The PDK used here is IHP SG13G2 with a modified .lib file: the timing, capacitance and power values were changed, while the .lef, .gds and wire RC files are unchanged. All results below are for the modified .lib, and differ from what the original PDK gives.

==> src/rtl/error_eval_pkg.sv <==
// Shared definitions for the error evaluation sequencer.
// Contents: default widths, the sequencer state enum and the all-ones
// pattern used to saturate the error accumulator.
package error_eval_pkg;

  localparam int DEF_DATA_W = 20;
  localparam int DEF_ADDR_W = 8;
  localparam int DEF_ACC_W  = 28;

  // Wide all-ones pattern; users slice it down to their accumulator width.
  localparam logic [63:0] SAT_ONES = {64{1'b1}};

  typedef enum logic [2:0] {
    ST_IDLE  = 3'd0,
    ST_FETCH = 3'd1,
    ST_LATCH = 3'd2,
    ST_KICK  = 3'd3,
    ST_WAIT  = 3'd4,
    ST_ACC   = 3'd5,
    ST_DONE  = 3'd6
  } state_e;

endpackage

==> src/rtl/abs_sat_acc.sv <==
// Absolute-value saturating accumulator.
// Converts a signed error word to its unsigned magnitude and adds it into a
// sum that sticks at all-ones once it overflows.
// Ports:
//   clk, rst  - clock, asynchronous active-low reset
//   clr       - synchronous clear of the sum (has priority over en)
//   en        - add |err| into the sum this cycle
//   err       - signed error word (two's complement)
//   mag       - combinational |err|, DATA_W-bit unsigned
//   sum       - registered saturating sum
module abs_sat_acc
  import error_eval_pkg::*;
#(
  parameter int DATA_W = DEF_DATA_W,
  parameter int ACC_W  = DEF_ACC_W
) (
  input  logic              clk,
  input  logic              rst,
  input  logic              clr,
  input  logic              en,
  input  logic [DATA_W-1:0] err,
  output logic [DATA_W-1:0] mag,
  output logic [ACC_W-1:0]  sum
);

  localparam logic [ACC_W-1:0] SAT_VAL = SAT_ONES[ACC_W-1:0];

  // Unsigned magnitude; the most negative input maps to 2^(DATA_W-1),
  // which is still representable as an unsigned DATA_W value.
  function automatic logic [DATA_W-1:0] abs_mag(input logic [DATA_W-1:0] v);
    if (v[DATA_W-1]) begin
      abs_mag = ~v + {{(DATA_W-1){1'b0}}, 1'b1};
    end else begin
      abs_mag = v;
    end
  endfunction

  logic [ACC_W-1:0] sum_r;
  logic [ACC_W:0]   sum_ext_s;
  logic [ACC_W-1:0] sum_nxt_s;

  assign mag = abs_mag(err);

  // One-bit-wider add exposes the carry used to detect overflow.
  always_comb begin
    sum_ext_s = {1'b0, sum_r} + {{(ACC_W + 1 - DATA_W){1'b0}}, mag};
    if (sum_ext_s[ACC_W]) begin
      sum_nxt_s = SAT_VAL;
    end else begin
      sum_nxt_s = sum_ext_s[ACC_W-1:0];
    end
  end

  // Sum register: clear on a new sweep, accumulate when enabled.
  always_ff @(posedge clk or negedge rst) begin
    if (!rst) begin
      sum_r <= {ACC_W{1'b0}};
    end else if (clr) begin
      sum_r <= {ACC_W{1'b0}};
    end else if (en) begin
      sum_r <= sum_nxt_s;
    end
  end

  assign sum = sum_r;

endmodule

==> src/rtl/error_eval_sequencer.sv <==
// Error evaluation sequencer.
// Walks sample memory 0..n_points-1, hands each (X, Y) pair to the error
// checker through its start/ready handshake and accumulates |error| into a
// saturating sum.
// Optional feature macro: ERR_MAX_TRACK_EN builds the largest-|error|
// tracker (max_err/max_idx); otherwise those outputs are tied to zero.
// Ports:
//   clk, rst           - clock, asynchronous active-low reset
//   go, n_points       - sweep request and point count (captured on accept)
//   mem_rd, mem_addr   - sample memory read; mem_x/mem_y valid next cycle
//   ec_x, ec_y         - registered operands to the error checker
//   ec_start           - one-cycle start pulse to the checker
//   ec_ready, ec_err   - checker result handshake and signed error
//   busy, done         - sweep in progress / one-cycle completion pulse
//   sum_err            - saturating sum of |error|
//   max_err, max_idx   - largest |error| and its index
module error_eval_sequencer
  import error_eval_pkg::*;
#(
  parameter int DATA_W = DEF_DATA_W,
  parameter int ADDR_W = DEF_ADDR_W,
  parameter int ACC_W  = DEF_ACC_W
) (
  input  logic              clk,
  input  logic              rst,
  input  logic              go,
  input  logic [ADDR_W:0]   n_points,
  output logic              mem_rd,
  output logic [ADDR_W-1:0] mem_addr,
  input  logic [DATA_W-1:0] mem_x,
  input  logic [DATA_W-1:0] mem_y,
  output logic [DATA_W-1:0] ec_x,
  output logic [DATA_W-1:0] ec_y,
  output logic              ec_start,
  input  logic              ec_ready,
  input  logic [DATA_W-1:0] ec_err,
  output logic              busy,
  output logic              done,
  output logic [ACC_W-1:0]  sum_err,
  output logic [DATA_W-1:0] max_err,
  output logic [ADDR_W-1:0] max_idx
);

  localparam logic [ADDR_W:0] NPTS_ONE = {{ADDR_W{1'b0}}, 1'b1};

  state_e            state_r, state_s;
  logic [ADDR_W-1:0] idx_r, idx_s;
  logic [ADDR_W:0]   n_cap_r;
  logic [DATA_W-1:0] err_r;
  logic [DATA_W-1:0] mag_s;
  logic              go_ok_s, last_s, acc_en_s;
  logic              mem_rd_r, ec_start_r, busy_r, done_r;
  logic [ADDR_W-1:0] mem_addr_r;
  logic [DATA_W-1:0] ec_x_r, ec_y_r;

  assign go_ok_s  = (state_r == ST_IDLE) && go;
  assign acc_en_s = (state_r == ST_ACC);
  // Compare in ADDR_W+1 bits so n_points = 2^ADDR_W ends at idx 2^ADDR_W-1
  // instead of wrapping the address counter.
  assign last_s   = ({1'b0, idx_r} == (n_cap_r - NPTS_ONE));

  // Next-state and next-index logic.
  always_comb begin
    state_s = state_r;
    idx_s   = idx_r;
    case (state_r)
      ST_IDLE: begin
        if (go) begin
          idx_s = {ADDR_W{1'b0}};
          if (n_points == {(ADDR_W + 1){1'b0}}) begin
            state_s = ST_DONE;
          end else begin
            state_s = ST_FETCH;
          end
        end else begin
          state_s = ST_IDLE;
        end
      end
      ST_FETCH: state_s = ST_LATCH;
      ST_LATCH: state_s = ST_KICK;
      ST_KICK:  state_s = ST_WAIT;  // ready seen here is stale and ignored
      ST_WAIT: begin
        if (ec_ready) begin
          state_s = ST_ACC;
        end else begin
          state_s = ST_WAIT;
        end
      end
      ST_ACC: begin
        if (last_s) begin
          state_s = ST_DONE;
        end else begin
          idx_s   = idx_r + {{(ADDR_W-1){1'b0}}, 1'b1};
          state_s = ST_FETCH;
        end
      end
      ST_DONE: state_s = ST_IDLE;
      default: state_s = ST_IDLE;
    endcase
  end

  // State, index and captured point count.
  always_ff @(posedge clk or negedge rst) begin
    if (!rst) begin
      state_r <= ST_IDLE;
      idx_r   <= {ADDR_W{1'b0}};
      n_cap_r <= {(ADDR_W + 1){1'b0}};
    end else begin
      state_r <= state_s;
      idx_r   <= idx_s;
      if (go_ok_s) begin
        n_cap_r <= n_points;
      end
    end
  end

  // Registered outputs decoded from the upcoming state so each strobe is
  // high exactly during the state it belongs to.
  always_ff @(posedge clk or negedge rst) begin
    if (!rst) begin
      mem_rd_r   <= 1'b0;
      mem_addr_r <= {ADDR_W{1'b0}};
      ec_start_r <= 1'b0;
      busy_r     <= 1'b0;
      done_r     <= 1'b0;
    end else begin
      mem_rd_r   <= (state_s == ST_FETCH);
      ec_start_r <= (state_s == ST_KICK);
      busy_r     <= (state_s != ST_IDLE);
      done_r     <= (state_s == ST_DONE);
      if (state_s == ST_FETCH) begin
        mem_addr_r <= idx_s;
      end
    end
  end

  // Operand capture in LATCH and error capture on the WAIT-cycle ready.
  always_ff @(posedge clk or negedge rst) begin
    if (!rst) begin
      ec_x_r <= {DATA_W{1'b0}};
      ec_y_r <= {DATA_W{1'b0}};
      err_r  <= {DATA_W{1'b0}};
    end else begin
      if (state_r == ST_LATCH) begin
        ec_x_r <= mem_x;
        ec_y_r <= mem_y;
      end
      if ((state_r == ST_WAIT) && ec_ready) begin
        err_r <= ec_err;
      end
    end
  end

  abs_sat_acc #(
    .DATA_W (DATA_W),
    .ACC_W  (ACC_W)
  ) u_acc (
    .clk (clk),
    .rst (rst),
    .clr (go_ok_s),
    .en  (acc_en_s),
    .err (err_r),
    .mag (mag_s),
    .sum (sum_err)
  );

`ifdef ERR_MAX_TRACK_EN
  logic [DATA_W-1:0] max_err_r;
  logic [ADDR_W-1:0] max_idx_r;

  // Strict greater-than keeps the lowest index on ties.
  always_ff @(posedge clk or negedge rst) begin
    if (!rst) begin
      max_err_r <= {DATA_W{1'b0}};
      max_idx_r <= {ADDR_W{1'b0}};
    end else if (go_ok_s) begin
      max_err_r <= {DATA_W{1'b0}};
      max_idx_r <= {ADDR_W{1'b0}};
    end else if (acc_en_s && (mag_s > max_err_r)) begin
      max_err_r <= mag_s;
      max_idx_r <= idx_r;
    end
  end

  assign max_err = max_err_r;
  assign max_idx = max_idx_r;
`else
  assign max_err = {DATA_W{1'b0}};
  assign max_idx = {ADDR_W{1'b0}};
`endif

  assign mem_rd   = mem_rd_r;
  assign mem_addr = mem_addr_r;
  assign ec_x     = ec_x_r;
  assign ec_y     = ec_y_r;
  assign ec_start = ec_start_r;
  assign busy     = busy_r;
  assign done     = done_r;

endmodule

==> config.mk <==
export PLATFORM = ihp-sg13g2
export DESIGN_NAME = error_eval_sequencer
export DESIGN_NICKNAME = d
export VERILOG_FILES = /design/src/rtl/error_eval_pkg.sv /design/src/rtl/abs_sat_acc.sv /design/src/rtl/error_eval_sequencer.sv
export SDC_FILE = /design/constraint.sdc
export NUM_CORES = 1
export LEC_CHECK = 0
export BUFFER_PORTS_ARGS = -buffer_cell sg13g2_buf_2
export CAP_MARGIN = 5
export CORE_MARGIN = 20
export CORE_UTILIZATION = 44
export CTS_BUF_LIST = sg13g2_buf_2
export DETAILED_ROUTE_END_ITERATION = 6
export LIB_FILES = /design/modified/sg13g2_stdcell_typ_1p20V_25C.lib
export PLACE_DENSITY_LB_ADDON = 0.2
export SYNTH_ARGS = -nofsm -noshare
export SYNTH_HDL_FRONTEND = slang
export SYNTH_SLANG_ARGS = --single-unit
export TNS_END_PERCENT = 30
==> constraint.sdc <==
create_clock -name clk -period 6.98 [get_ports clk]
set_input_delay 0.698 -clock clk [delete_from_list [all_inputs] [get_ports clk]]
set_output_delay 0.698 -clock clk [all_outputs]
set_load 0.1 [all_outputs]
==> ihp-sg13g2_excerpts/config.mk <==
# From ihp-sg13g2/config.mk (excerpt)
# A value set with ?= is a default, which the design's own settings replace.
export DONT_USE_CELLS += \
sg13g2_lgcp_1 \
sg13g2_sighold \
sg13g2_slgcp_1 \
sg13g2_dfrbp_2
export IO_PLACER_V ?= Metal2
export IO_PLACER_H ?= Metal3
export MIN_ROUTING_LAYER    ?= Metal2
export MAX_ROUTING_LAYER    ?= Metal5
==> ihp-sg13g2_excerpts/tech.lef <==
# From ihp-sg13g2/lef/sg13g2_tech.lef (excerpt)
LAYER Metal1
  TYPE ROUTING ;
  DIRECTION HORIZONTAL ;
  PITCH 0.42 ;
  WIDTH 0.16 ;
END Metal1
LAYER Metal2
  TYPE ROUTING ;
  DIRECTION VERTICAL ;
  PITCH 0.48 ;
  WIDTH 0.20 ;
END Metal2
LAYER Metal3
  TYPE ROUTING ;
  DIRECTION HORIZONTAL ;
  PITCH 0.42 ;
  WIDTH 0.20 ;
END Metal3
LAYER Metal4
  TYPE ROUTING ;
  DIRECTION VERTICAL ;
  PITCH 0.48 ;
  WIDTH 0.20 ;
END Metal4
LAYER Metal5
  TYPE ROUTING ;
  DIRECTION HORIZONTAL ;
  PITCH 0.42 ;
  WIDTH 0.20 ;
END Metal5
# From ihp-sg13g2/lef/sg13g2_stdcell.lef (excerpt)
SITE CoreSite
  CLASS CORE ;
  SIZE 0.48 BY 3.78 ;
END CoreSite
==> ihp-sg13g2_excerpts/setRC.tcl <==
# From ihp-sg13g2/setRC.tcl (excerpt)
# Resistance in kohm and capacitance in pF, per um of wire. Final timing uses extracted values instead.
set_layer_rc -layer Metal2 -resistance 2.53519E-03 -capacitance 1.69121E-04
set_layer_rc -layer Metal3 -resistance 1.54329E-03 -capacitance 1.82832E-04
set_layer_rc -layer Metal4 -resistance 6.31424E-04 -capacitance 1.66454E-04
set_layer_rc -layer Metal5 -resistance 6.84051E-04 -capacitance 8.57431E-05
set_wire_rc -signal -resistance 2.07259E-03 -capacitance 1.73072E-04
set_wire_rc -clock -resistance 2.48603E-03 -capacitance 1.44812E-04
==> ihp-sg13g2_excerpts/modified/cells.lib <==
/* modified .lib (not the original values) */
/* Excerpt of the modified library that the flow read. It holds, for a selection of cell families,
   the type with the most total area after synthesis of run 1. Some cells of the worst setup path
   after layout of run 1 are included. Some of that path's arcs have their delay table, with only
   the index points near the path's slews and loads. Where several tables fit an arc's edges, the
   slowest sets its delay; tables that set no delay on this path are left out. The other tables are
   samples, cut to their first index points. Other cells, attributes and tables are omitted. */
/* /design/modified/sg13g2_stdcell_typ_1p20V_25C.lib (modified) */
library (sg13g2_stdcell_typ_1p20V_25C) {
  delay_model : table_lookup;
  capacitive_load_unit (1,pf);
  leakage_power_unit : "1pW";
  time_unit : "1ns";
  voltage_unit : "1V";
  input_threshold_pct_fall : 50;
  input_threshold_pct_rise : 50;
  nom_voltage : 1.2;
  output_threshold_pct_fall : 50;
  output_threshold_pct_rise : 50;
  slew_lower_threshold_pct_fall : 20;
  slew_lower_threshold_pct_rise : 20;
  slew_upper_threshold_pct_fall : 80;
  slew_upper_threshold_pct_rise : 80;
  power_lut_template (POWER_7x7ds1) {
    variable_1 : input_transition_time;
    variable_2 : total_output_net_capacitance;
  }
  lu_table_template (TIMING_DELAY_7x7ds1) {
    variable_1 : input_net_transition;
    variable_2 : total_output_net_capacitance;
  }
  power_lut_template (passive_POWER_7x1ds1) {
    variable_1 : input_transition_time;
  }
  cell (sg13g2_a221oi_1) {
    area : 14.5152;
    cell_leakage_power : 64.721;
    pin (Y) {
      direction : "output";
      function : "!((A1*A2)+(B1*B2)+C1)";
      timing () {
        related_pin : "C1";
        timing_sense : negative_unate;
        timing_type : combinational;
        when : "(!A1 * !A2 * B1 * !B2)";
        cell_fall (TIMING_DELAY_7x7ds1) {
          index_1 ("0.0966, 0.174");
          index_2 ("0.001, 0.0234, 0.039");
          values ( \
            "0.0582856, 0.142961, 0.186396", \
            "0.074, 0.183683, 0.234462" \
          );
        }
      }
    }
    pin (A1) {
      direction : "input";
      capacitance : 0.00350053;
    }
    pin (A2) {
      direction : "input";
      capacitance : 0.00354291;
    }
    pin (B1) {
      direction : "input";
      capacitance : 0.00345095;
    }
    pin (B2) {
      direction : "input";
      capacitance : 0.0035643;
    }
    pin (C1) {
      direction : "input";
      capacitance : 0.00336996;
    }
  }
  cell (sg13g2_and2_1) {
    area : 9.072;
    cell_leakage_power : 103.208;
    pin (X) {
      direction : "output";
      function : "(A*B)";
    }
    pin (A) {
      direction : "input";
      capacitance : 0.00221203;
    }
    pin (B) {
      direction : "input";
      capacitance : 0.00220642;
    }
  }
  cell (sg13g2_and3_1) {
    area : 12.7008;
    pin (X) {
      direction : "output";
      function : "(A*B*C)";
      timing () {
        related_pin : "A";
        timing_sense : positive_unate;
        timing_type : combinational;
        cell_fall (TIMING_DELAY_7x7ds1) {
          index_1 ("0.0186, 0.0966");
          index_2 ("0.001, 0.0234");
          values ( \
            "0.0754139, 0.1467", \
            "0.118808, 0.191934" \
          );
        }
      }
    }
    pin (A) {
      direction : "input";
      capacitance : 0.00220608;
    }
    pin (B) {
      direction : "input";
      capacitance : 0.00218754;
    }
    pin (C) {
      direction : "input";
      capacitance : 0.00219456;
    }
  }
  cell (sg13g2_buf_1) {
    area : 7.2576;
    cell_leakage_power : 92.6663;
    pin (X) {
      direction : "output";
      function : "A";
      timing () {
        related_pin : "A";
        timing_sense : positive_unate;
        timing_type : combinational;
        cell_rise (TIMING_DELAY_7x7ds1) {
          index_1 ("0.0186, 0.0966, 0.174, 0.3294, 0.6408, 1.263");
          index_2 ("0.0234, 0.039, 0.0648, 0.108");
          values ( \
            "0.10263, 0.141413, 0.205429, 0.312362", \
            "0.132813, 0.171659, 0.235574, 0.342671", \
            "0.151993, 0.190765, 0.254788, 0.361742", \
            "0.180407, 0.219106, 0.282839, 0.389668", \
            "0.221617, 0.259984, 0.323637, 0.430068", \
            "0.280503, 0.318801, 0.381945, 0.488521" \
          );
        }
      }
    }
    pin (A) {
      direction : "input";
      capacitance : 0.00215022;
    }
  }
  cell (sg13g2_dfrbpq_1) {
    area : 48.9888;
    cell_leakage_power : 408.413;
    pin (Q) {
      direction : "output";
      function : "IQ";
      timing () {
        related_pin : "CLK";
        timing_sense : non_unate;
        timing_type : rising_edge;
        cell_rise (TIMING_DELAY_7x7ds1) {
          index_1 ("0.0186, 0.0966");
          index_2 ("0.001, 0.0234, 0.039, 0.0648");
          values ( \
            "0.117234, 0.166167, 0.198654, 0.252556", \
            "0.145412, 0.194776, 0.227351, 0.280984" \
          );
        }
      }
    }
    pin (CLK) {
      direction : "input";
      capacitance : 0.00301895;
      internal_power () {
        rise_power (passive_POWER_7x1ds1) {
          index_1 ("0.0186, 0.0966");
          values ( \
            "0.0082851, 0.00799537" \
          );
        }
      }
    }
    pin (D) {
      direction : "input";
      capacitance : 0.00154739;
    }
    pin (RESET_B) {
      direction : "input";
      capacitance : 0.00554446;
    }
    ff (IQ,IQN) {
      clear : "RESET_B'";
      clocked_on : "CLK";
      next_state : "D";
    }
  }
  cell (sg13g2_inv_1) {
    area : 5.4432;
    cell_leakage_power : 52.2927;
    pin (Y) {
      direction : "output";
      function : "!(A)";
      timing () {
        related_pin : "A";
        timing_sense : negative_unate;
        timing_type : combinational;
        cell_fall (TIMING_DELAY_7x7ds1) {
          index_1 ("0.0186, 0.0966, 0.174");
          index_2 ("0.001, 0.0234");
          values ( \
            "0.0218722, 0.079363", \
            "0.0436526, 0.129635", \
            "0.0554475, 0.167085" \
          );
        }
      }
    }
    pin (A) {
      direction : "input";
      capacitance : 0.00266673;
    }
  }
  cell (sg13g2_mux2_1) {
    area : 18.144;
    cell_leakage_power : 167.511;
    pin (X) {
      direction : "output";
      function : "(!S*A0)+(S*A1)";
      timing () {
        related_pin : "A0";
        timing_sense : positive_unate;
        timing_type : combinational;
        cell_rise (TIMING_DELAY_7x7ds1) {
          index_1 ("0.0186, 0.0966");
          index_2 ("0.001, 0.0234");
          values ( \
            "0.102647, 0.1944", \
            "0.148788, 0.240974" \
          );
        }
      }
      internal_power () {
        related_pin : "S";
        rise_power (POWER_7x7ds1) {
          index_1 ("0.0186, 0.0966, 0.174");
          index_2 ("0.001, 0.0234");
          values ( \
            "0.00626297, 0.00652559", \
            "0.00619995, 0.00644924", \
            "0.00617842, 0.00637886" \
          );
        }
      }
    }
    pin (A0) {
      direction : "input";
      capacitance : 0.00280836;
    }
    pin (A1) {
      direction : "input";
      capacitance : 0.00291346;
    }
    pin (S) {
      direction : "input";
      capacitance : 0.00510081;
    }
  }
  cell (sg13g2_nand2_1) {
    area : 7.2576;
    cell_leakage_power : 61.7467;
    pin (Y) {
      direction : "output";
      function : "!(A*B)";
      timing () {
        related_pin : "A";
        timing_sense : negative_unate;
        timing_type : combinational;
        cell_fall (TIMING_DELAY_7x7ds1) {
          index_1 ("0.0186, 0.0966, 0.174, 0.3294");
          index_2 ("0.001, 0.0234, 0.039");
          values ( \
            "0.0238179, 0.0980722, 0.148428", \
            "0.0418156, 0.130823, 0.18184", \
            "0.0519604, 0.158946, 0.21345", \
            "0.0658339, 0.203152, 0.267093" \
          );
        }
      }
    }
    pin (A) {
      direction : "input";
      capacitance : 0.00285707;
    }
    pin (B) {
      direction : "input";
      capacitance : 0.00294834;
    }
  }
  cell (sg13g2_nor2_1) {
    area : 7.2576;
    cell_leakage_power : 47.2664;
    pin (Y) {
      direction : "output";
      function : "!(A+B)";
    }
    pin (A) {
      direction : "input";
      capacitance : 0.00374004;
    }
    pin (B) {
      direction : "input";
      capacitance : 0.00359044;
    }
  }
  cell (sg13g2_nor2b_1) {
    area : 9.072;
    pin (Y) {
      direction : "output";
      function : "!(A+!B_N)";
      timing () {
        related_pin : "B_N";
        timing_sense : positive_unate;
        timing_type : combinational;
        cell_rise (TIMING_DELAY_7x7ds1) {
          index_1 ("0.0186, 0.0966, 0.174, 0.3294");
          index_2 ("0.001, 0.0234, 0.039");
          values ( \
            "0.0704528, 0.199135, 0.287134", \
            "0.10332, 0.232245, 0.320515", \
            "0.124449, 0.253551, 0.341789", \
            "0.154507, 0.284389, 0.372832" \
          );
        }
      }
    }
    pin (A) {
      direction : "input";
      capacitance : 0.00359588;
    }
    pin (B_N) {
      direction : "input";
      capacitance : 0.00278709;
    }
  }
  cell (sg13g2_o21ai_1) {
    area : 9.072;
    cell_leakage_power : 78.5168;
    pin (Y) {
      direction : "output";
      function : "!((A1+A2)*B1)";
      timing () {
        related_pin : "A2";
        timing_sense : negative_unate;
        timing_type : combinational;
        cell_rise (TIMING_DELAY_7x7ds1) {
          index_1 ("0.0186, 0.0966, 0.174, 0.3294");
          index_2 ("0.001, 0.0234, 0.039");
          values ( \
            "0.0760289, 0.281273, 0.420857", \
            "0.114267, 0.32759, 0.467631", \
            "0.141105, 0.372834, 0.513444", \
            "0.179824, 0.45694, 0.605836" \
          );
        }
      }
      internal_power () {
        related_pin : "B1";
        rise_power (POWER_7x7ds1) {
          index_1 ("0.0186, 0.0966");
          index_2 ("0.001, 0.0234, 0.039");
          values ( \
            "0.00107021, 0.00139475, 0.00138993", \
            "0.000973288, 0.00124559, 0.00127022" \
          );
        }
      }
    }
    pin (A1) {
      direction : "input";
      capacitance : 0.00441673;
    }
    pin (A2) {
      direction : "input";
      capacitance : 0.00437619;
    }
    pin (B1) {
      direction : "input";
      capacitance : 0.00420462;
    }
  }
  cell (sg13g2_or3_1) {
    area : 12.7008;
    pin (X) {
      direction : "output";
      function : "(A+B+C)";
      timing () {
        related_pin : "B";
        timing_sense : positive_unate;
        timing_type : combinational;
        cell_fall (TIMING_DELAY_7x7ds1) {
          index_1 ("0.0186, 0.0966, 0.174");
          index_2 ("0.001, 0.0234, 0.039");
          values ( \
            "0.146042, 0.231527, 0.274664", \
            "0.17815, 0.263941, 0.307542", \
            "0.201973, 0.289567, 0.333456" \
          );
        }
      }
    }
    pin (A) {
      direction : "input";
      capacitance : 0.00223104;
    }
    pin (B) {
      direction : "input";
      capacitance : 0.00217376;
    }
    pin (C) {
      direction : "input";
      capacitance : 0.00206665;
    }
  }
  cell (sg13g2_or4_1) {
    area : 14.5152;
    cell_leakage_power : 50.8847;
    pin (X) {
      direction : "output";
      function : "(A+B+C+D)";
    }
    pin (A) {
      direction : "input";
      capacitance : 0.00222555;
    }
    pin (B) {
      direction : "input";
      capacitance : 0.00214755;
    }
    pin (C) {
      direction : "input";
      capacitance : 0.00211938;
    }
    pin (D) {
      direction : "input";
      capacitance : 0.00204877;
    }
  }
  cell (sg13g2_tielo) {
    area : 7.2576;
    cell_leakage_power : 28.924;
    pin (L_LO) {
      direction : "output";
      function : "0";
    }
  }
  cell (sg13g2_xnor2_1) {
    area : 14.5152;
    cell_leakage_power : 95.4358;
    pin (Y) {
      direction : "output";
      function : "!(A^B)";
      timing () {
        related_pin : "A";
        timing_sense : non_unate;
        timing_type : combinational;
        cell_rise (TIMING_DELAY_7x7ds1) {
          index_1 ("0.0186, 0.0966");
          index_2 ("0.001, 0.0234");
          values ( \
            "0.0652753, 0.223698", \
            "0.0983254, 0.2623" \
          );
        }
      }
    }
    pin (A) {
      direction : "input";
      capacitance : 0.00635262;
    }
    pin (B) {
      direction : "input";
      capacitance : 0.00574979;
    }
  }
}
(results with the modified .lib)
# [Yosys cells after proc, flatten, opt, wreduce, memory -nomap -nowiden]
# Cells that the tools add are included.
[op_classes] addsub=4 eq_ne=9 mux=12 bitwise=1 n_reduce_logical=6
[op_table] op="28-bit two-way mux" n=3
[op_table] op="28-bit by 20-bit adder with 29-bit output" n=1
[op_table] op="20-bit by 1-bit adder with 20-bit output (second input constant)" n=1
[op_table] op="20-bit two-way mux" n=1
[op_table] op="20-bit inverter" n=1
[op_table] op="3-bit case mux with 6 select lines" n=1
[op_table] op="8-bit two-way mux" n=2
[op_table] op="8-bit case mux with 2 select lines" n=1
[op_table] op="3-bit by 2-bit equality test with 1-bit output (second input constant)" n=3
[op_table] op="3-bit equality test (second input constant)" n=3
[op_table] op="8-bit by 9-bit equality test with 1-bit output" n=1
[op_table] op="9-bit zero test" n=1
[op_table] op="3-bit two-way mux" n=3
[op_table] op="9-bit by 1-bit subtractor with 9-bit output (second input constant)" n=1
[op_table] op="8-bit by 1-bit adder with 8-bit output (second input constant)" n=1
[op_table] op="3-bit by 1-bit equality test with 1-bit output (second input constant)" n=2
[op_table] op="3-bit zero test" n=1
[op_table] op="3-bit nonzero test" n=1
[op_table] op="1-bit logical AND" n=2
[op_table] op="2-bit nonzero test" n=1
[op_table] op="1-bit two-way mux" n=1
[word_totals] reg_bits=120 inputBits=73

# [Depth between registers and ports, before layout]
# Gate-level depths: netlist of run 1.
[depth] depth_word=7 ltp_mapped=17 mapped_depth_nobuf=12

# [Modules after synthesis]
# From an unflattened synthesis of run 1, not the netlist that was laid out.
[hier_totals] hier_cells=875 hier_area_um2=13912.4
[by_module_without_submodules] mod="error_eval_sequencer" n_inst=1 cells_each=346 area_per_inst_um2=7475.3 seq_area_each_um2=4507.0
[by_module_without_submodules] mod="abs_sat_acc" n_inst=1 cells_each=529 area_per_inst_um2=6437.1 seq_area_each_um2=1371.7

# [Worst setup path before layout of run 1]
# No wires, ideal clock.
[synth_path] path_kind="register to register" startpoint="register err_r[2]" endpoint="register u_acc.sum_r[9], in the netlist u_acc.sum[9]" t_arrival_ns=2.423 required_ns=6.872 setup_slack_ns=4.450 path_stages_with_launch=14 path_buffers=2 cell_sequence="dfrbpq_1 buf_8 or3_2 buf_8 o21ai_1 xnor2_1 a221oi_1 a22oi_1 o21ai_1 o21ai_1 nor4_2 xnor2_1 o21ai_1 a221oi_1"
[synth_between] elab_chain_cells=7
[synth_rtl] item="start: declaration" line_no="error_eval_sequencer.sv:49" text="logic [DATA_W-1:0] err_r;"
[synth_rtl] item="start signal: assignment" line_no="error_eval_sequencer.sv:142" text="err_r <= {DATA_W{1'b0}};"
[synth_rtl] item="start signal: assignment" line_no="error_eval_sequencer.sv:149" text="err_r <= ec_err;"
[synth_rtl] item="20-bit inverter" line_no="abs_sat_acc.sv:32" text="abs_mag = ~v + {{(DATA_W-1){1'b0}}, 1'b1};"
[synth_rtl] item="20-bit by 1-bit adder with 20-bit output" line_no="abs_sat_acc.sv:32"
[synth_rtl] item="20-bit two-way mux (*)" line_no="abs_sat_acc.sv:31" text="if (v[DATA_W-1]) begin"
[synth_rtl] item="28-bit by 20-bit adder with 29-bit output (*)" line_no="abs_sat_acc.sv:46" text="sum_ext_s = {1'b0, sum_r} + {{(ACC_W + 1 - DATA_W){1'b0}}, mag};"
[synth_rtl] item="28-bit two-way mux (*)" line_no="abs_sat_acc.sv:47" text="if (sum_ext_s[ACC_W]) begin"
[synth_rtl] item="28-bit two-way mux (*)" line_no="abs_sat_acc.sv:60" text="end else if (en) begin"
[synth_rtl] item="28-bit two-way mux (*)" line_no="abs_sat_acc.sv:58" text="end else if (clr) begin"
[synth_rtl] item="end signal: assignment" line_no="abs_sat_acc.sv:57" text="sum_r <= {ACC_W{1'b0}};"
[synth_rtl] item="end signal: assignment" line_no="abs_sat_acc.sv:59" text="sum_r <= {ACC_W{1'b0}};"
[synth_rtl] item="end signal: assignment" line_no="abs_sat_acc.sv:61" text="sum_r <= sum_nxt_s;"
[synth_rtl] item="end: declaration" line_no="abs_sat_acc.sv:38" text="logic [ACC_W-1:0] sum_r;"
# Every way passes the cells marked *; elsewhere a longest branch is shown, timed or not. The select of a mux whose other input is x is not followed.
# A chain may end at the register's enable or synchronous reset.

# [Final worst setup path of run 1]
[layout_path] startpoint="register err_r[19]" endpoint="register u_acc.sum_r[18], in the netlist u_acc.sum[18]"
# The elaborated chain is that of the path after synthesis.

# [The excerpt's cells in the synthesized netlist of run 1]
[synth_cells_by_type] cell_type="dfrbpq_1" n=120 area_um2=5878.7
[synth_cells_by_type] cell_type="mux2_1" n=72 area_um2=1306.4
[synth_cells_by_type] cell_type="o21ai_1" n=86 area_um2=780.2
[synth_cells_by_type] cell_type="buf_1" n=95 area_um2=689.5
[synth_cells_by_type] cell_type="nand2_1" n=74 area_um2=537.1
[synth_cells_by_type] cell_type="xnor2_1" n=37 area_um2=537.1
[synth_cells_by_type] cell_type="a221oi_1" n=34 area_um2=493.5
[synth_cells_by_type] cell_type="nor2_1" n=52 area_um2=377.4
[synth_cells_by_type] cell_type="inv_1" n=50 area_um2=272.2
[synth_cells_by_type] cell_type="and2_1" n=29 area_um2=263.1
[synth_cells_by_type] cell_type="or4_1" n=10 area_um2=145.2
[synth_cells_by_type] cell_type="and3_1" n=11 area_um2=139.7
[synth_cells_by_type] cell_type="nor2b_1" n=15 area_um2=136.1
[synth_cells_by_type] cell_type="or3_1" n=7 area_um2=88.9
[synth_cells_by_type] cell_type="tielo" n=1 area_um2=7.3
[synth_cells_by_type] cell_type="types not in the excerpt (19)" n=233 area_um2=2499.8
[synth_cells_by_type] cell_type="all cells" n=926 area_um2=14151.9

# [Slew, load and delay along the final worst setup path of run 1]
# Extracted parasitics: loads include the wires, and delays are computed at the effective capacitance, not at the whole load.
[layout_launch] path_kind="register to register" launch_clk_at_ns=0.3694
[layout_arcs] cell_type="dfrbpq_1" pins="CLK to Q" edge_in_out="rise to rise" wire_delay_in_ns=0.0000 input_slew_ns=0.0542 load_cap_pF=0.0281 cell_delay_ns=0.1889 t_out_ns=0.5583
[layout_arcs] cell_type="buf_1" pins="A to X" edge_in_out="rise to rise" wire_delay_in_ns=0.0003 input_slew_ns=0.0898 load_cap_pF=0.0424 cell_delay_ns=0.1769 t_out_ns=0.7354
[layout_arcs] cell_type="buf_1" pins="A to X" edge_in_out="rise to rise" wire_delay_in_ns=0.0010 input_slew_ns=0.1582 load_cap_pF=0.0351 cell_delay_ns=0.1766 t_out_ns=0.9131
[layout_arcs] cell_type="buf_1" pins="A to X" edge_in_out="rise to rise" wire_delay_in_ns=0.0008 input_slew_ns=0.1325 load_cap_pF=0.0400 cell_delay_ns=0.1828 t_out_ns=1.0967
[layout_arcs] cell_type="nor2b_1" pins="B_N to Y" edge_in_out="rise to rise" wire_delay_in_ns=0.0003 input_slew_ns=0.1500 load_cap_pF=0.0081 cell_delay_ns=0.1586 t_out_ns=1.2556
[layout_arcs] cell_type="nand2_1" pins="A to Y" edge_in_out="rise to fall" wire_delay_in_ns=0.0000 input_slew_ns=0.0925 load_cap_pF=0.0048 cell_delay_ns=0.0559 t_out_ns=1.3115
[layout_arcs] cell_type="o21ai_1" pins="A2 to Y" edge_in_out="fall to rise" wire_delay_in_ns=0.0000 input_slew_ns=0.0403 load_cap_pF=0.0049 cell_delay_ns=0.1226 t_out_ns=1.4341
[layout_arcs] cell_type="a221oi_1" pins="C1 to Y" edge_in_out="rise to fall" wire_delay_in_ns=0.0000 input_slew_ns=0.1176 load_cap_pF=0.0081 cell_delay_ns=0.0914 t_out_ns=1.5255
[layout_arcs] cell_type="o21ai_1" pins="A2 to Y" edge_in_out="fall to rise" wire_delay_in_ns=0.0001 input_slew_ns=0.1354 load_cap_pF=0.0194 cell_delay_ns=0.3105 t_out_ns=1.8361
[layout_arcs] cell_type="nand2_1" pins="A to Y" edge_in_out="rise to fall" wire_delay_in_ns=0.0002 input_slew_ns=0.2943 load_cap_pF=0.0115 cell_delay_ns=0.1239 t_out_ns=1.9601
[layout_arcs] cell_type="and3_1" pins="A to X" edge_in_out="fall to fall" wire_delay_in_ns=0.0001 input_slew_ns=0.0963 load_cap_pF=0.0178 cell_delay_ns=0.1732 t_out_ns=2.1334
[layout_arcs] cell_type="or3_1" pins="B to X" edge_in_out="fall to fall" wire_delay_in_ns=0.0002 input_slew_ns=0.0818 load_cap_pF=0.0173 cell_delay_ns=0.2343 t_out_ns=2.3679
[layout_arcs] cell_type="o21ai_1" pins="A1 to Y" edge_in_out="fall to rise" wire_delay_in_ns=0.0002 input_slew_ns=0.0902 load_cap_pF=0.0408 cell_delay_ns=0.4850 t_out_ns=2.8532
[layout_arcs] cell_type="buf_1" pins="A to X" edge_in_out="rise to rise" wire_delay_in_ns=0.0001 input_slew_ns=0.5471 load_cap_pF=0.0432 cell_delay_ns=0.2574 t_out_ns=3.1107
[layout_arcs] cell_type="buf_1" pins="A to X" edge_in_out="rise to rise" wire_delay_in_ns=0.0002 input_slew_ns=0.1626 load_cap_pF=0.0325 cell_delay_ns=0.1716 t_out_ns=3.2825
[layout_arcs] cell_type="inv_1" pins="A to Y" edge_in_out="rise to fall" wire_delay_in_ns=0.0006 input_slew_ns=0.1235 load_cap_pF=0.0205 cell_delay_ns=0.1302 t_out_ns=3.4133
[layout_arcs] cell_type="and4_1" pins="C to X" edge_in_out="fall to fall" wire_delay_in_ns=0.0001 input_slew_ns=0.1040 load_cap_pF=0.0040 cell_delay_ns=0.1529 t_out_ns=3.5663
[layout_arcs] cell_type="nor4_1" pins="A to Y" edge_in_out="fall to rise" wire_delay_in_ns=0.0000 input_slew_ns=0.0362 load_cap_pF=0.0025 cell_delay_ns=0.1367 t_out_ns=3.7030
[layout_capture] t_arrival_ns=3.7030 required_ns=7.2332 setup_slack_ns=3.5301

(results with the modified .lib)
==> key figures, run 1 <==
Synthesis
  – Simple-Gate Fraction of Synth Area: 21.90%
  – Largest family of logic cells by synthesized area: simple AND/OR/NAND/NOR gates
  – Yosys warns: 1
  – Register area share after synthesis: 41.54%
  – Cells after Synth: 926
  – Xor and xnor area share after synthesis: 5.128%
  – Predominant post-synthesis flop cell: dfrbpq_1
  – Library cells used by synthesis: 34
  – Mapped Avg Cell Area: 15.28 um^2
  – Compound-gate portion of the synthesized area: 13.20%
  – Register bit total from synthesis: 120
  – Post-Syn Area: 0.01415 mm^2
  – Post-synthesis mux area share: 9.231%

Die
  – Core area: 0.03113 mm^2
  – IO Pins: 181
  – Die area: 0.04811 mm^2
  – TAP cells: 0
  – Die height: 219.3 um
  – Rows: 46
  – Initial Util: 45.46%
  – DIE WIDTH: 219.3 um

Setup path
  – Most frequent CP cell: buf_1
  – CP endpoint kind: flop
  – Crit path arrival time: 3.70 ns
  – Crit-path max cell delay: 0.49 ns
  – Crit Path Class: reg2reg
  – Startpoint Class: flop
  – Critical Path RT: 7.23 ns
  – Cell breakdown of the critical path: buf_1 > buf_1 > buf_1 > nor2b_1 > nand2_1 > o21ai_1 > a221oi_1 > o21ai_1 > nand2_1 > and3_1 > or3_1 > o21ai_1 > buf_1 > buf_1 > inv_1 > and4_1 > nor4_1
  – CP Max Fanout: 8
  – Crit path max-delay cell type: o21ai_1

Power and ir drop
  – Max IR drop VDD: 2276 uV
  – Leak Pwr: 552.1 nW
  – Pwr Density: 202.0 mW/mm^2

Cells and area
  – Fillers: 1860
  – FF+latch area: 0.005879 mm^2
  – Number of nets in the layout: 1191
  – Final Util: 50.76%
  – P&R area growth vs syn: 11.65%
  – Area of the multi-input gates: 0.007000 mm^2
  – Design Area, Final: 0.01580 mm^2
  – N_diodes: 0
  – Share of cells above drive strength 1: 18.68%

STA
  – Setup tns final: 0 ns
  – Period minus WS final: 3.450 ns
  – Crit share post-route: 49.42%
  – Fin. max-slew vios: 0
  – Endpoints failing setup: 0
  – Worst rel slew slack: 78.18%
  – Measured slew at the worst slew-check pin: 0.5471 ns
  – Clock skew: 0.01893 ns
  – Max-fanout violation count: 1
  – Final hold vios: 0
  – Fmax: 289.9 MHz
  – Hold_ws: 0.2471 ns
  – RSZ-0062 raised after global routing: no

Clocking
  – Maximum clock insertion buffer count: 3
  – Clock-pin slew on the worst setup and hold paths: 0.05 ns
  – Hold-fix buffers, CTS: 0
  – Post-CTS sizing: 0
  – Htree depth: 5
  – Worst-Skew Late Latency: 0.37 ns
  – Clock sink count: 120
  – CTS buffer count: 49
  – CTS tree: built
  – Setup bufs post-CTS: 0
  – Clock root buffer: buf_2

Job
  – Max-cap violations: 0

Route
  – Drc violations: 0
  – Final wirelength: 31450 um
  – Antenna Violating Nets Remaining: 0
  – TritonRoute pass-1 iters: 5
  – Total vias in the final route: 7088
  – Vias per Instance: 6.306
  – DR WL/cell: 27.98 um
  – Iter 0 DRT Violations: 314

GRT
  – Global route overflow: 0
  – First-pass GRT wire length: 48510 um
  – Largest net degree at the start of global routing: 17
  – Vias in the first global route: 7388
  – GRT Total Usage: 8.577%
  – Antenna violations before repair: 0

Min path
  – Hold Path Class: reg2reg

Status
  – Status: finished with violations
  – Failing checks: fanout limit

Placement
  – GPL Wtd Cong: 0.5639
  – I/O Buffers: 152
  – Dpl hpwl: 24860 um
  – Placed Area: 0.01531 mm^2
==> sequential cells by signal (all words and copies together) (netlist names) <==
signal	count
busy	1
n_cap_r	9
err_r	20
mem_addr	8
ec_start	1
ec_y	20
state_r	3
ec_x	20
u_acc.sum	28
idx_r	8
done	1
mem_rd	1
==> cells by family (layout without fill, tap and decap cells) <==
group | Yosys count | count (layout)
and+or+nand+nor | 335 | 335
buffers and inverters | 168 | 339
other | 1 | 28
muxes | 72 | 72
AOI/OAI and AO/OA | 180 | 180
DFF | 120 | 120
xor gates and xnor gates | 50 | 50
==> worst paths after layout <==
| kind | startpoint | end | slack (ns) | cells after the start |
|---|---|---|---|---|
| max | err_r[19]$_DFFE_PN0P_ | u_acc.sum[18]$_DFFE_PN0P_ | 3.53 | 17 |
| min | mem_addr[3]$_DFFE_PN0P_ | mem_addr[3]$_DFFE_PN0P_ | 0.25 | 2 |
| max reg2reg | err_r[19]$_DFFE_PN0P_ | u_acc.sum[18]$_DFFE_PN0P_ | 3.53 | 17 |
| min reg2reg | mem_addr[3]$_DFFE_PN0P_ | mem_addr[3]$_DFFE_PN0P_ | 0.25 | 2 |
| max in group asynchronous | rst | err_r[18]$_DFFE_PN0P_ | 5.60 | 5 |
| min in group asynchronous | rst | err_r[0]$_DFFE_PN0P_ | 0.52 | 1 |
==> routing by layer <==
metal / track usage [%] / up-vias / wire (um)
Metal3: 15.39 / 168 / 15850
Metal5: 0 / - / 0
Metal2: 19.26 / 3273 / 14720
Metal4: 0.02755 / 0 / 880
Metal1: - / 3647 / -
==> Yosys cell counts (4+ instances only) <==
| master | count | area share [%] |
|---|---|---|
| and4_1 | 6 | 0.62 |
| nor4_1 | 18 | 1.4 |
| a22oi_1 | 12 | 0.92 |
| nand4_1 | 9 | 0.69 |
| xnor2_1 | 37 | 3.8 |
| a21oi_1 | 40 | 2.6 |
| nor3_1 | 38 | 2.4 |
| buf_8 | 4 | 0.67 |
| or2_1 | 7 | 0.45 |
| a221oi_1 | 34 | 3.5 |
| nor2_1 | 52 | 2.7 |
| buf_1 | 95 | 4.9 |
| a21o_1 | 8 | 0.72 |
| and2_1 | 29 | 1.9 |
| nor4_2 | 5 | 0.77 |
| xor2_1 | 13 | 1.3 |
| o21ai_1 | 86 | 5.5 |
| buf_2 | 12 | 0.77 |
| nand2_1 | 74 | 3.8 |
| nand3_1 | 36 | 2.3 |
| nor2b_1 | 15 | 0.96 |
| or4_1 | 10 | 1.0 |
| or3_1 | 7 | 0.63 |
| and3_1 | 11 | 0.99 |
| buf_4 | 7 | 0.72 |
| mux2_1 | 72 | 9.2 |
| inv_1 | 50 | 1.9 |
| nand2b_1 | 12 | 0.77 |
| dfrbpq_1 | 120 | 42 |
==> placed cells by master (no fill, tap or decap), drive strengths merged <==
master,instances
nand3b,2
or4,10
nor3,39
buf,281
xnor2,37
or3,8
tielo,28
nand2,74
inv,58
or2,7
and3,11
nor4,23
o21ai,86
nand3,36
nor2b,15
xor2,13
a221oi,34
a22oi,12
a21oi,40
and4,6
a21o,8
mux2,72
dfrbpq,120
nand4,9
nor2,54
nand2b,12
and2,29
==> worst max-delay path: cells and delay by family (launching register included) <==
family | cells | cell delay [ns]
buffers and inverters | 6 | 1.10
flip-flops | 1 | 0.19
AND/OR/NAND/NOR | 7 | 1.03
AO/OA/AOI/OAI | 4 | 1.01
==> layout make-up <==
cell class | instances | share of cell area [%]
multi-input combinational | 637 | 44.30
sequential | 120 | 37.20
timing repair buffer | 232 | 12.40
clock buffer | 49 | 2.813
inverter | 50 | 1.722
tie | 28 | 1.286
clock inverter | 8 | 0.2756
==> power breakdown <==
group	internal (W)	switching [W]	total, W
Sequential	0.000967	0.000158	0.00113
Combinational	0.000441	0.00132	0.00176
Clock	0.000118	0.000189	0.000308
==> per-stage QoR <==
step,setup WS (ns),std cells,power [W]
floorplan,4.450,953,0.002534
global placement,3.757,1067,0.002880
detailed placement,3.619,1067,0.002881
CTS,3.589,1124,0.003196
global route,3.224,1124,0.003389
finish,3.530,1124,0.003192
Note: power is estimated with default switching activity, not from simulation.
==> run 2: changes to the inputs <==
Clock period 6.98 ns to 3.13 ns, I/O delays scaled along.
(results with the modified .lib)
==> run 2 against run 1 <==
  * The flow still finishes with violations (fanout limit)
  * Non-clock buffer count up 9
  * Total power up 120%
  * Setup slack worse by 3.3 ns
  * Critical path depth down 3
  * Register-to-register slack worse by 3.3 ns
  * Flip-flop and latch count unchanged
  * Clock power up 120%
==> key figures, run 2 (synthesized netlist as in run 1, its figures left out) <==
Cells and area
  – Most common cell after layout, fill and taps aside: buf_2
  – Highest-count cells in the layout ignoring fill and taps: buf_2 (202), dfrbpq_1 (120), buf_1 (88)
  – Share of cells above drive strength 1: 18.62%
  – P&R area growth vs syn: 12.13%
  – Number of nets in the layout: 1200
  – Max FFs per register: 28
  – N_diodes: 0

Placement
  – GPL Wtd Cong: 0.5621
  – Dpl hpwl: 24710 um
  – I/O Buffers: 152
  – DP Worst Slack: 0.2381 ns

Route
  – Max layer used: Metal5
  – Total vias in the final route: 7080
  – Drc violations: 0
  – Metal4 wire length: 789 um
  – Vias per Instance: 6.249
  – Final wirelength: 31310 um
  – Iter 0 DRT Violations: 351
  – Metal2 wire length: 14650 um
  – DR WL/cell: 27.63 um
  – Antenna Violating Nets Remaining: 0
  – Metal3 routed WL: 15870 um
  – TritonRoute pass-1 iters: 4

Clocking
  – Clock sink count: 120
  – Clock root buffer: buf_2
  – CTS tree: built
  – Maximum clock insertion buffer count: 3
  – Clock-pin slew on the worst setup and hold paths: 0.05 ns
  – Post-CTS sizing: 0
  – CTS buffer count: 49
  – Htree depth: 5
  – Setup bufs post-CTS: 0
  – Hold-fix buffers, CTS: 0
  – Worst-Skew Late Latency: 0.38 ns

STA
  – Final hold vios: 0
  – RSZ-0062 raised after global routing: yes
  – Worst rel slew slack: 82.32%
  – Clock skew: 0.01818 ns
  – Max-fanout violation count: 1
  – Fin. max-slew vios: 0
  – Period minus WS final: 2.932 ns
  – Setup tns final: 0 ns
  – Endpoints failing setup: 0
  – Worst Setup Slack, final: 0.1977 ns
  – Crit share post-route: 93.68%
  – Fmax: 341.0 MHz
  – Measured slew at the worst slew-check pin: 0.4434 ns

GRT
  – Vias in the first global route: 7337
  – Largest net degree at the start of global routing: 17
  – Global route overflow: 0
  – Antenna violations before repair: 0
  – GRT Total Usage: 8.589%
  – First-pass GRT wire length: 48640 um

Setup path
  – CP endpoint kind: flop
  – Critical Path RT: 3.39 ns
  – Crit Path Class: reg2reg
  – Crit path arrival time: 3.19 ns
  – Most frequent CP cell: o21ai_1
  – Crit path max-delay cell type: o21ai_1
  – CP Max Fanout: 8
  – Cell breakdown of the critical path: nor4_2 > buf_1 > nand2_1 > o21ai_1 > a221oi_1 > o21ai_1 > nand2_1 > and3_1 > or3_1 > o21ai_1 > buf_1 > buf_1 > o21ai_1 > a221oi_1
  – Startpoint Class: flop
  – Crit-path max cell delay: 0.31 ns

Die
  – Die height: 219.3 um
  – Initial Util: 45.46%
  – IO Pins: 181
  – DIE WIDTH: 219.3 um
  – Rows: 46
  – TAP cells: 0
  – Die area: 0.04811 mm^2
  – Core area: 0.03113 mm^2

Min path
  – Hold Path Class: in2reg

Power and ir drop
  – Leak Pwr: 554.0 nW
  – Pwr Density: 448.9 mW/mm^2
  – Max IR drop VDD: 7457 uV

Job
  – Max-cap violations: 0

Status
  – Status: finished with violations
  – Failing checks: fanout limit
## run 2: final timing paths
check                                             to  depth (start not counted)  slack (ns)                     from
setup / recovery           u_acc.sum[13]$_DFFE_PN0P_                         14        0.20     err_r[5]$_DFFE_PN0P_
hold / removal                 err_r[10]$_DFFE_PN0P_                          3        0.09               ec_err[10]
setup reg to reg           u_acc.sum[13]$_DFFE_PN0P_                         14        0.20     err_r[5]$_DFFE_PN0P_
hold reg to reg              mem_addr[3]$_DFFE_PN0P_                          2        0.25  mem_addr[3]$_DFFE_PN0P_
max in group asynchronous        ec_x[6]$_DFFE_PN0P_                          4        2.20                      rst
min in group asynchronous  u_acc.sum[12]$_DFFE_PN0P_                          1        0.19                      rst
## run 2: critical path, delay by kind of cell, from the launching register on
family,cells,cell delay (ns)
simple gates,5,0.90
compound gates,6,1.14
buf+inv,3,0.57
flops,1,0.20
## run 2: power by group
group | internal (W) | switching, W
Combinational | 0.000993 | 0.00293
Sequential | 0.00216 | 0.000363
Clock | 0.000263 | 0.000419
Total | 0.00341 | 0.00371
## run 2: per-stage QoR
stage          total power, W  std cells  util, %  area [um^2]  hold slack [ns]
2_1_floorplan        0.005652        953        -        14350           0.2928
3_3_place_gp         0.006420       1075    49.38        15370           0.2338
3_5_place_dp         0.006428       1075    49.38        15370           0.2429
4_1_cts              0.007126       1132    50.95        15860          0.06682
5_1_grt              0.007566       1133    50.97        15870          0.03964
6_report             0.007124       1133    50.97        15870          0.08782
## run 2: metal layers
metal	vias up	global-route usage, %
Metal5	-	0
Metal4	2	0.02755
Metal3	131	15.46
Metal2	3286	19.22
Metal1	3661	-
## run 2: layout make-up
cell class / instances / area, um^2
Timing Repair Buffer: 241 / 2027
Clock buffer: 49 / 444.5
Sequential cell: 120 / 5879
Clock inverter: 8 / 43.55
Tie cell: 28 / 203.2
Fill cell: 1836 / 15260
Inverter: 50 / 272.2
Multi-Input combinational cell: 637 / 7000
==> run 3: changes to the inputs <==
Settings changed: CELL_PAD_IN_SITES_DETAIL_PLACEMENT from default to 0, CELL_PAD_IN_SITES_GLOBAL_PLACEMENT from default to 2, CORE_UTILIZATION 44 to 33.
(results with the modified .lib)
==> run 3 against run 2 <==
  * The run still ends with fanout limit unresolved
  * Via count rose by 0.20%
  * Utilization fell by 13 points
  * Wire length rose by 10%
  * Design area rose by 0.92%
  * Count of clock-buffer cells in the layout did not move
  * Combinational power rose by 2%
  * Setup slack improved by 0.10 ns
  * Critical path depth did not move
  * Die area rose by 27%
  * Clock skew barely moved
  * Sequential share of layout area fell by 0.34 points
  * Critical path type unchanged
  * Largest power group unchanged
==> key figures, run 3 (synthesized netlist as in run 1, its figures left out) <==
Placement
  – DP Cell Count: 1086
  – Dpl hpwl: 27290 um
  – I/O Buffers: 152
  – GPL Wtd Cong: 0.5395

Cells and area
  – N_diodes: 0
  – Highest-count cells in the layout ignoring fill and taps: buf_2 (206), dfrbpq_1 (120), buf_1 (103)
  – Fillers: 2766
  – Number of nets in the layout: 1219
  – Share of cells above drive strength 1: 18.66%
  – P&R area growth vs syn: 13.15%
  – Finished Layout Cells: 1152
  – Max FFs per register: 28
  – Most common cell after layout, fill and taps aside: buf_2

Route
  – Metal3 routed WL: 16240 um
  – Total vias in the final route: 7094
  – Metal2 wire length: 17960 um
  – Metal4 wire length: 325 um
  – Final wirelength: 34530 um
  – Antenna Violating Nets Remaining: 0
  – Drc violations: 0
  – Iter 0 DRT Violations: 378
  – Vias per Instance: 6.158
  – TritonRoute pass-1 iters: 4
  – DR WL/cell: 29.97 um

GRT
  – Vias in the first global route: 7608
  – Largest net degree at the start of global routing: 17
  – GRT Total Usage: 7.399%
  – Global route overflow: 0
  – Antenna violations before repair: 0
  – First-pass GRT wire length: 52650 um

STA
  – RSZ-0062 raised after global routing: no
  – Period minus WS final: 2.833 ns
  – Fin. max-slew vios: 0
  – Endpoints failing setup: 0
  – Clock skew: 0.01774 ns
  – Crit share post-route: 90.50%
  – Worst rel slew slack: 87.22%
  – Final hold vios: 0
  – Fmax: 353.0 MHz
  – Hold_ws: 0.08747 ns
  – Setup tns final: 0 ns
  – Measured slew at the worst slew-check pin: 0.3204 ns
  – Max-fanout violation count: 1

Power and ir drop
  – Max IR drop VDD: 4257 uV
  – Leak Pwr: 890.1 nW
  – Pwr Density: 450.9 mW/mm^2
  – Total power: 0.007220 W

Setup path
  – Cell breakdown of the critical path: buf_1 > buf_1 > xor2_1 > and3_1 > nor4_1 > o21ai_1 > buf_1 > or2_1 > o21ai_1 > o21ai_1 > nor4_1 > xnor2_1 > o21ai_1 > a221oi_1
  – Startpoint Class: flop
  – CP Buf/Inv Count: 3
  – Crit path arrival time: 3.09 ns
  – WP depth: 14
  – CP delay by family, top: compound AO/OA/AOI/OAI gates
  – Most frequent CP cell: o21ai_1
  – Crit path max-delay cell type: o21ai_1
  – CP Max Fanout: 8
  – Crit-path max cell delay: 0.25 ns
  – CP endpoint kind: flop
  – Crit Path Class: reg2reg
  – Critical Path RT: 3.39 ns
  – Worst r2r path cells: 14

Die
  – Core area: 0.04223 mm^2
  – DIE WIDTH: 247.1 um
  – Die height: 247.1 um
  – TAP cells: 0
  – IO Pins: 181
  – Initial Util: 33.51%
  – Die area: 0.06105 mm^2
  – Rows: 54

Status
  – Status: finished with violations
  – Failing checks: fanout limit

Clocking
  – Clock root buffer: buf_2
  – Post-CTS sizing: 0
  – Clock-pin slew on the worst setup and hold paths: 0.06 ns
  – CTS buffer count: 49
  – Setup bufs post-CTS: 0
  – CTS tree: built
  – Maximum clock insertion buffer count: 3
  – Hold-fix buffers, CTS: 0
  – Worst-Skew Late Latency: 0.37 ns
  – Clock sink count: 120
  – Htree depth: 5

Min path
  – Hold Path Class: in2reg
  – WHS Path Cells: 3

Job
  – Max-cap violations: 0
[run 3: changes by cell type in the layout (fill, tap and decap cells not counted)]
| cell | delta |
|---|---|
| buf_2 | +4 |
| buf_1 | +15 |
[run 3: path summary, 6_finish.rpt]
| kind | startpoint | slack [ns] | endpoint |
|---|---|---|---|
| hold / removal | ec_err[8] | 0.09 | err_r[8]$_DFFE_PN0P_ |
| setup reg to reg | err_r[19]$_DFFE_PN0P_ | 0.30 | u_acc.sum[14]$_DFFE_PN0P_ |
| min in group asynchronous | rst | 0.16 | u_acc.sum[27]$_DFFE_PN0P_ |
| max in group asynchronous | rst | 2.23 | u_acc.sum[20]$_DFFE_PN0P_ |
| hold reg to reg | mem_addr[3]$_DFFE_PN0P_ | 0.24 | mem_addr[3]$_DFFE_PN0P_ |
| setup / recovery | err_r[19]$_DFFE_PN0P_ | 0.30 | u_acc.sum[14]$_DFFE_PN0P_ |
[run 3: cell type report]
| class | count | area (um^2) | share of cell area, % |
|---|---|---|---|
| Timing Repair Buffer | 260 | 2172 | 13.56 |
| Multi-Input combinational cell | 637 | 7000 | 43.71 |
| Clock buffer | 49 | 444.5 | 2.776 |
| Inverter | 50 | 272.2 | 1.700 |
| Clock inverter | 8 | 43.55 | 0.2719 |
| Sequential cell | 120 | 5879 | 36.71 |
| Tie cell | 28 | 203.2 | 1.269 |
[run 3: power breakdown]
part           internal [W]  switching, W
sequential          0.00216      0.000374
clock              0.000264      0.000441
combinational       0.00102       0.00296
[run 3: worst min-delay path: cells and delay by family]
kind,cells,cell delay (ns)
AO/OA/AOI/OAI,1,0.05
AND/OR/NAND/NOR,1,0.03
buffers and inverters,1,0.05
[run 3: metrics by stage]
stage / cell area [um^2] / worst slack (ns) / util (%)
5_1_grt: 16010 / 0.004480 / 37.92
3_5_place_dp: 15460 / 0.2178 / 36.60
2_1_floorplan: 14350 / 0.5996 / -
6_report: 16010 / 0.2972 / 37.92
3_3_place_gp: 15460 / 0.2978 / 36.60
4_1_cts: 15940 / 0.2174 / 37.75
[run 3: layer usage]
layer,part of all wire [%],GRT usage (%),up-vias
Metal1,-,-,3704
Metal2,52,17.65,3320
Metal3,47,12.47,70
Metal4,0.94,0,0
Metal5,0,0,-
